File: config.mk
export PLATFORM = asap7
export DESIGN_NAME = commit_trace_buffer_flat
export DESIGN_NICKNAME = d
export VERILOG_FILES = /design/src/rtl/commit_trace_buffer_pkg.sv /design/src/rtl/commit_trace_buffer_if.sv /design/src/rtl/commit_trace_buffer_fifo_mem.sv /design/src/rtl/commit_trace_buffer.sv /design/src/flat_wrapper.sv
export SDC_FILE = /design/constraint.sdc
export NUM_CORES = 1
export LEC_CHECK = 0
export ABC_CLOCK_PERIOD_IN_PS = 310
export BUFFER_PORTS_ARGS = -buffer_cell BUFx2_ASAP7_75t_R
export CAP_MARGIN = 20
export CORE_MARGIN = 1
export CORE_UTILIZATION = 30
export CORNER = BC
export DETAILED_ROUTE_END_ITERATION = 12
export PLACE_DENSITY = 0.59
export SETUP_SLACK_MARGIN = 40.0
export SLEW_MARGIN = 20
export SYNTH_ARGS = -nofsm -noshare
export SYNTH_HDL_FRONTEND = slang
export SYNTH_SLANG_ARGS = --single-unit
export TNS_END_PERCENT = 5
File: constraint.sdc
# times in ps, capacitances in fF
create_clock -name clk -period 310 [get_ports clk]
set_input_delay 0 -clock clk [delete_from_list [all_inputs] [get_ports clk]]
set_output_delay 0 -clock clk [all_outputs]
set_load 2 [all_outputs]
File: src/rtl/commit_trace_buffer_pkg.sv
// rtl/commit_trace_buffer_pkg.sv - shared types for the commit trace buffer
package commit_trace_buffer_pkg;

    localparam int TRACE_SEQ_W = 32;

    typedef logic [31:0] addr_t;
    typedef logic [31:0] instr_t;
    typedef logic [31:0] data_t;
    typedef logic [4:0]  reg_idx_t;

    typedef struct packed {
        logic [TRACE_SEQ_W-1:0] seq;
        addr_t                  pc;
        instr_t                 instr;
        reg_idx_t               rd;
        logic                   rd_we;
        data_t                  rd_value;
        logic                   mem_we;
        addr_t                  mem_addr;
        data_t                  mem_data;
    } trace_rec_t;

    // x0 is hardwired to zero, so a "write" to it is not a real register update
    function automatic trace_rec_t make_rec(
        input logic [TRACE_SEQ_W-1:0] seq,
        input addr_t                  pc,
        input instr_t                 instr,
        input reg_idx_t               rd,
        input logic                   rd_we,
        input data_t                  rd_value,
        input logic                   mem_we,
        input addr_t                  mem_addr,
        input data_t                  mem_data
    );
        trace_rec_t r;
        r.seq      = seq;
        r.pc       = pc;
        r.instr    = instr;
        r.rd       = rd;
        r.rd_we    = rd_we & (rd != 5'd0);
        r.rd_value = rd_value;
        r.mem_we   = mem_we;
        r.mem_addr = mem_addr;
        r.mem_data = mem_data;
        return r;
    endfunction

endpackage

File: src/rtl/commit_trace_buffer_if.sv
// rtl/commit_trace_buffer_if.sv - commit input and trace output handshake bundle
interface commit_trace_buffer_if;
    import commit_trace_buffer_pkg::*;

    logic       commit_valid;
    addr_t      commit_pc;
    instr_t     commit_instr;
    reg_idx_t   commit_rd;
    logic       commit_rd_we;
    data_t      commit_rd_value;
    logic       commit_mem_we;
    addr_t      commit_mem_addr;
    data_t      commit_mem_data;

    logic       trace_valid;
    logic       trace_ready;
    trace_rec_t trace_rec;

    // core / consumer side
    modport master (
        output commit_valid, commit_pc, commit_instr, commit_rd, commit_rd_we,
               commit_rd_value, commit_mem_we, commit_mem_addr, commit_mem_data,
        output trace_ready,
        input  trace_valid, trace_rec
    );

    // trace buffer side
    modport slave (
        input  commit_valid, commit_pc, commit_instr, commit_rd, commit_rd_we,
               commit_rd_value, commit_mem_we, commit_mem_addr, commit_mem_data,
        input  trace_ready,
        output trace_valid, trace_rec
    );
endinterface

File: src/rtl/commit_trace_buffer_fifo_mem.sv
// rtl/commit_trace_buffer_fifo_mem.sv - record storage, one write port, async read
module commit_trace_buffer_fifo_mem
    import commit_trace_buffer_pkg::*;
#(
    parameter int DEPTH = 8
) (
    input  logic                     clk,
    input  logic                     we,
    input  logic [$clog2(DEPTH)-1:0] waddr,
    input  trace_rec_t               wdata,
    input  logic [$clog2(DEPTH)-1:0] raddr,
    output trace_rec_t               rdata
);

    trace_rec_t mem [DEPTH];

    // storage is deliberately not reset; the top masks the head while empty
    always_ff @(posedge clk) begin
        if (we) begin
            mem[waddr] <= wdata;
        end
    end

    assign rdata = mem[raddr];

endmodule

File: src/rtl/commit_trace_buffer.sv
// rtl/commit_trace_buffer.sv - retire trace capture FIFO with sequence stamping
module commit_trace_buffer
    import commit_trace_buffer_pkg::*;
#(
    parameter int DEPTH  = 8,
    parameter int SEQ_W  = TRACE_SEQ_W,
    parameter int DROP_W = 16
) (
    input  logic                     clk,
    input  logic                     reset_n,
    input  logic                     flush,
    commit_trace_buffer_if.slave     bus,
    output logic [$clog2(DEPTH):0]   fill_level,
    output logic [DROP_W-1:0]        drop_count
);

    localparam int AW = $clog2(DEPTH);
    localparam int PW = AW + 1;

    logic [PW-1:0]    wr_ptr;
    logic [PW-1:0]    rd_ptr;
    logic [SEQ_W-1:0] seq_cnt;
    logic             empty;
    logic             full;
    logic             push;
    logic             pop;
    logic             drop;
    trace_rec_t       wdata;
    trace_rec_t       rdata;

    // extra pointer MSB distinguishes full from empty when the low bits match
    always_comb begin
        empty = (wr_ptr == rd_ptr);
        full  = (wr_ptr[AW] != rd_ptr[AW]) && (wr_ptr[AW-1:0] == rd_ptr[AW-1:0]);
        pop   = !empty && bus.trace_ready && !flush;
        push  = bus.commit_valid && (!full || pop) && !flush;
        drop  = bus.commit_valid && full && !pop && !flush;
        wdata = make_rec(TRACE_SEQ_W'(seq_cnt), bus.commit_pc, bus.commit_instr,
                         bus.commit_rd, bus.commit_rd_we, bus.commit_rd_value,
                         bus.commit_mem_we, bus.commit_mem_addr, bus.commit_mem_data);
    end

    commit_trace_buffer_fifo_mem #(
        .DEPTH (DEPTH)
    ) u_mem (
        .clk   (clk),
        .we    (push),
        .waddr (wr_ptr[AW-1:0]),
        .wdata (wdata),
        .raddr (rd_ptr[AW-1:0]),
        .rdata (rdata)
    );

    // pointer advance; flush empties the queue without touching storage
    always_ff @(posedge clk or negedge reset_n) begin
        if (!reset_n) begin
            wr_ptr <= '0;
            rd_ptr <= '0;
        end else if (flush) begin
            wr_ptr <= '0;
            rd_ptr <= '0;
        end else begin
            if (push) wr_ptr <= wr_ptr + PW'(1);
            if (pop)  rd_ptr <= rd_ptr + PW'(1);
        end
    end

    // every retire consumes a number, so gaps downstream reveal lost records
    always_ff @(posedge clk or negedge reset_n) begin
        if (!reset_n) begin
            seq_cnt <= '0;
        end else if (bus.commit_valid) begin
            seq_cnt <= seq_cnt + SEQ_W'(1);
        end
    end

    // saturating count of records refused by a full queue
    always_ff @(posedge clk or negedge reset_n) begin
        if (!reset_n) begin
            drop_count <= '0;
        end else if (drop && (drop_count != {DROP_W{1'b1}})) begin
            drop_count <= drop_count + DROP_W'(1);
        end
    end

    // show-ahead head; zeroed while empty so stale storage never appears
    always_comb begin
        fill_level      = wr_ptr - rd_ptr;
        bus.trace_valid = !empty;
        bus.trace_rec   = empty ? '0 : rdata;
    end

endmodule

File: src/flat_wrapper.sv
// flat-port wrapper written by rule: the top's interface ports become plain ports
module commit_trace_buffer_flat import commit_trace_buffer_pkg::*;
#(
    parameter int DEPTH  = 8,
    parameter int SEQ_W  = TRACE_SEQ_W,
    parameter int DROP_W = 16
)
  (clk, reset_n, flush, fill_level, drop_count, bus_commit_valid, bus_commit_pc, bus_commit_instr, bus_commit_rd, bus_commit_rd_we, bus_commit_rd_value, bus_commit_mem_we, bus_commit_mem_addr, bus_commit_mem_data, bus_trace_ready, bus_trace_valid, bus_trace_rec);
  commit_trace_buffer_if bus_i ();
  input  logic clk;
  input  logic reset_n;
  input  logic flush;
  output logic [$clog2(DEPTH):0] fill_level;
  output logic [DROP_W-1:0] drop_count;
  input wire logic [$bits(bus_i.commit_valid)-1:0] bus_commit_valid;
  input wire logic [$bits(bus_i.commit_pc)-1:0] bus_commit_pc;
  input wire logic [$bits(bus_i.commit_instr)-1:0] bus_commit_instr;
  input wire logic [$bits(bus_i.commit_rd)-1:0] bus_commit_rd;
  input wire logic [$bits(bus_i.commit_rd_we)-1:0] bus_commit_rd_we;
  input wire logic [$bits(bus_i.commit_rd_value)-1:0] bus_commit_rd_value;
  input wire logic [$bits(bus_i.commit_mem_we)-1:0] bus_commit_mem_we;
  input wire logic [$bits(bus_i.commit_mem_addr)-1:0] bus_commit_mem_addr;
  input wire logic [$bits(bus_i.commit_mem_data)-1:0] bus_commit_mem_data;
  input wire logic [$bits(bus_i.trace_ready)-1:0] bus_trace_ready;
  output wire logic [$bits(bus_i.trace_valid)-1:0] bus_trace_valid;
  output wire logic [$bits(bus_i.trace_rec)-1:0] bus_trace_rec;
  assign bus_i.commit_valid = bus_commit_valid;
  assign bus_i.commit_pc = bus_commit_pc;
  assign bus_i.commit_instr = bus_commit_instr;
  assign bus_i.commit_rd = bus_commit_rd;
  assign bus_i.commit_rd_we = bus_commit_rd_we;
  assign bus_i.commit_rd_value = bus_commit_rd_value;
  assign bus_i.commit_mem_we = bus_commit_mem_we;
  assign bus_i.commit_mem_addr = bus_commit_mem_addr;
  assign bus_i.commit_mem_data = bus_commit_mem_data;
  assign bus_i.trace_ready = bus_trace_ready;
  assign bus_trace_valid = bus_i.trace_valid;
  assign bus_trace_rec = bus_i.trace_rec;
  commit_trace_buffer #(.DEPTH(DEPTH), .SEQ_W(SEQ_W), .DROP_W(DROP_W)) u_core (.clk(clk), .reset_n(reset_n), .flush(flush), .bus(bus_i), .fill_level(fill_level), .drop_count(drop_count));
endmodule
==> results_dict.tcl <==
set metrics [dict create \
    die_x_um 62.6 \
    period_needed_ps 363 \
    io_pins 392 \
    portBuffers 391 \
    drv_slew 0 \
    setup_viol 260 \
    criticalPathCategory "reg2out" \
    drt-m2-wl_um 12200 \
    critPathMaxFanout 30 \
    drc 0 \
    netlist_instances 8763 \
    start_util_pct 30.1 \
    clock_latency_ps 100 \
    grt_pass1_wl_um 44300 \
    critPathCaptureType "primary output" \
    ys_seq_elements 1648 \
    final.setup.worst_slack_ps -52.9 \
    num_vias 85000 \
    root_buffer "BUFx16f" \
    drive_gt1_share_pct 40.9 \
    avgSynthCellArea_sq_um 0.126 \
    synth_area_sq_mm 0.00110 \
    dp_hpwl_um 18000 \
    nets 10600 \
    gp_congestion 0.549 \
    drtIter0Drc 1751 \
    drt_wl_total_um 30700 \
    hp-class "in2reg" \
    required_ps 310 \
    rsz0062_at_grt "true" \
    path_clk_slew_ps 13 \
    final_antenna_net_count 0 \
    antennaDiodeCount 0 \
    yosys_warnings 1 \
    dr_wl_m4_um 2670 \
    start_kind "flop" \
    die_h_um 62.6 \
    grt_use_total_pct 8.91 \
    dr.pass1.iters 4 \
    clk_path_buf_depth 4 \
    maxSlewHeadroom_pct 44.4 \
    num_rows 224 \
    grt_pass1_vias 76400 \
    cp_data_arrival_time_ps 363 \
    clock-sinks 1648 \
    worst_pin_slew_ps 178 \
    area_growth_pct 20.2 \
    fin_crit_sh_pct 117 \
    violations "negative setup slack" \
    yosys.cell_types.count 34 \
    hold_viol 0 \
    finalSetupTns_ps -6981 \
    core_sq_mm 0.00366 \
    viasPerCell 7.58 \
    cts_buffers 94 \
    route.m3.wl_um 15200 \
    p_leak_nw 940 \
    p_per_area_mw_per_mm2 21800 \
    fmax_mhz 2760 \
    cap_violations 0 \
    status "finished, violations left" \
    grt_remaining_overflow 0 \
    seq_area_frac_synth_pct 44.0 \
    ir_worst_vdd_mv 8.31 \
    h-tree-depth 3 \
    die-area_sq_mm 0.00392 \
    whs_ps 17.0 \
    routedWlPerCell_um 2.74 \
    skew_ps 10.2 \
    grt_max_degree 92 \
    cts_tree "done" \
]
## kinds of logic after synthesis
group | count (synthesis) | share of synthesized area, %
xor gates and xnor gates | 52 | 0.763
other | 1 | 0.00397
adders and majority gates | 2 | 0.0370
DFF | 1648 | 44.0
and+or+nand+nor | 3093 | 24.7
buffers and inverters | 1553 | 8.60
AOI/OAI and AO/OA | 2414 | 21.9
## repair_timing
action,in CTS,in global routing
endpoints found under the hold margin,1564,0
endpoints found under the setup margin,456,1691
cloned,20,34
setup buffers,28,25
hold buffers,1456,0
pin swaps,150,26
gates resized for setup,400,154
## cell type report
cell class,instances,area [sq um]
tie,56,2.45
sequential,1648,485
tap,674,19.7
clock buffer,133,47.1
timing repair buffer,2277,199
fill,16300,2340
inverter,823,36.1
multi-input combinational,5561,531
clock inverter,31,4.93
## routing by layer
layer,track usage (%),vias to the layer above
M7,0,-
M6,0,2
M5,1.30,2
M4,1.32,501
M3,18.8,4817
M2,21.7,47600
M1,-,32100
## cells in the final DEF, fill, tap and decap left out, types with 4 or more instances in the layout
cell	n
AND2x2	778
AND2x4	93
AND3x1	171
AND3x2	21
AND3x4	9
AND4x1	4
AO21x1	1342
AOI21x1	193
BUFx10	15
BUFx12	11
BUFx12f	66
BUFx16f	23
BUFx2	1803
BUFx24	93
BUFx3	236
BUFx4	4
BUFx4f	34
BUFx6f	116
BUFx8	8
DFFASRHQNx1	56
DFFHQNx1	1592
INVx1	820
INVx3	14
INVx5	7
NAND2x1	841
NAND2x2	26
NOR2x1	678
OA211x2	798
OA21x2	75
OAI21x1	6
OR2x2	8
OR3x1	418
OR4x1	16
OR5x1	13
TIEHIx1	56
XNOR2x1	5
XNOR2x2	20
XOR2x2	27
## path summary, 6_finish.rpt
| kind | startpoint | to | slack [ps] | depth (start not counted) |
|---|---|---|---|---|
| max | u_core.rd_ptr[0] | bus_trace_rec[30] | -53 | 9 |
| max reg2reg | u_core.rd_ptr[1] | u_core.u_mem.mem[1][9] | -8 | 10 |
| max in group asynchronous | reset_n | u_core.drop_count[7] | 176 | 12 |
| min reg2reg | u_core.u_mem.mem[6][194] | u_core.u_mem.mem[6][194] | 36 | 1 |
| min | bus_commit_rd_we | u_core.u_mem.mem[6][97] | 17 | 9 |
| min in group asynchronous | reset_n | u_core.drop_count[1] | 30 | 11 |
## worst max-delay path, cell delays in order, from the launching register on
cell and delay [ps]:
DFFASRHQNx1 46, BUFx6f 18, BUFx3 15, BUFx10 18, BUFx16f 35, NAND2x1 18
OA211x2 21, OR3x1 13, AND3x1 20, BUFx2 17
## registers in the layout, summed over array words and instances, names as in the netlist
name               cells
u_core.drop_count     16
u_core.u_mem.mem    1592
u_core.rd_ptr          4
u_core.wr_ptr          4
u_core.seq_cnt        32
## synth_stat cells, drive strengths merged
cell type / n / area share (%)
AO21: 1342 / 11
XNOR2: 25 / 0.37
AND2: 871 / 6.9
OR4: 18 / 0.17
XOR2: 27 / 0.39
OA211: 798 / 8.4
INV: 823 / 3.3
OR3: 422 / 3.4
DFFASRHQN: 56 / 1.9
NAND2: 867 / 6.9
OA21: 75 / 0.69
OAI21: 6 / 0.063
DFFHQN: 1592 / 42
OR5: 13 / 0.14
TIEHI: 1 / 0.0040
AOI21: 193 / 2.0
AND4: 4 / 0.037
FA: 2 / 0.037
NOR2: 680 / 5.4
OR2: 10 / 0.079
AND3: 201 / 1.6
AND5: 4 / 0.042
BUF: 730 / 5.3
NOR3: 3 / 0.044
## per-stage QoR
| step | util [%] | instance area (sq um) | setup slack, ps | power (mW) | std cells |
|---|---|---|---|---|---|
| after floorplan | - | 1100 | 58.9 | 19.0 | 8818 |
| after global placement | 30.8 | 1130 | 28.7 | 20.3 | 9476 |
| after detailed placement | 30.8 | 1130 | 25.4 | 20.3 | 9476 |
| after CTS | 35.8 | 1310 | -65.7 | 28.7 | 11100 |
| after global routing | 36.2 | 1330 | -75.5 | 29.7 | 11200 |
| final | 36.2 | 1330 | -52.9 | 28.9 | 11200 |
## where the power goes
group	total [mW]	internal [mW]	switching [mW]
Clock	7.71	4.60	3.11
Combinational	8.97	5.09	3.88
Sequential	12.2	11.1	1.18
Total	28.9	20.8	8.17
Power figures use the tool's default switching activity.
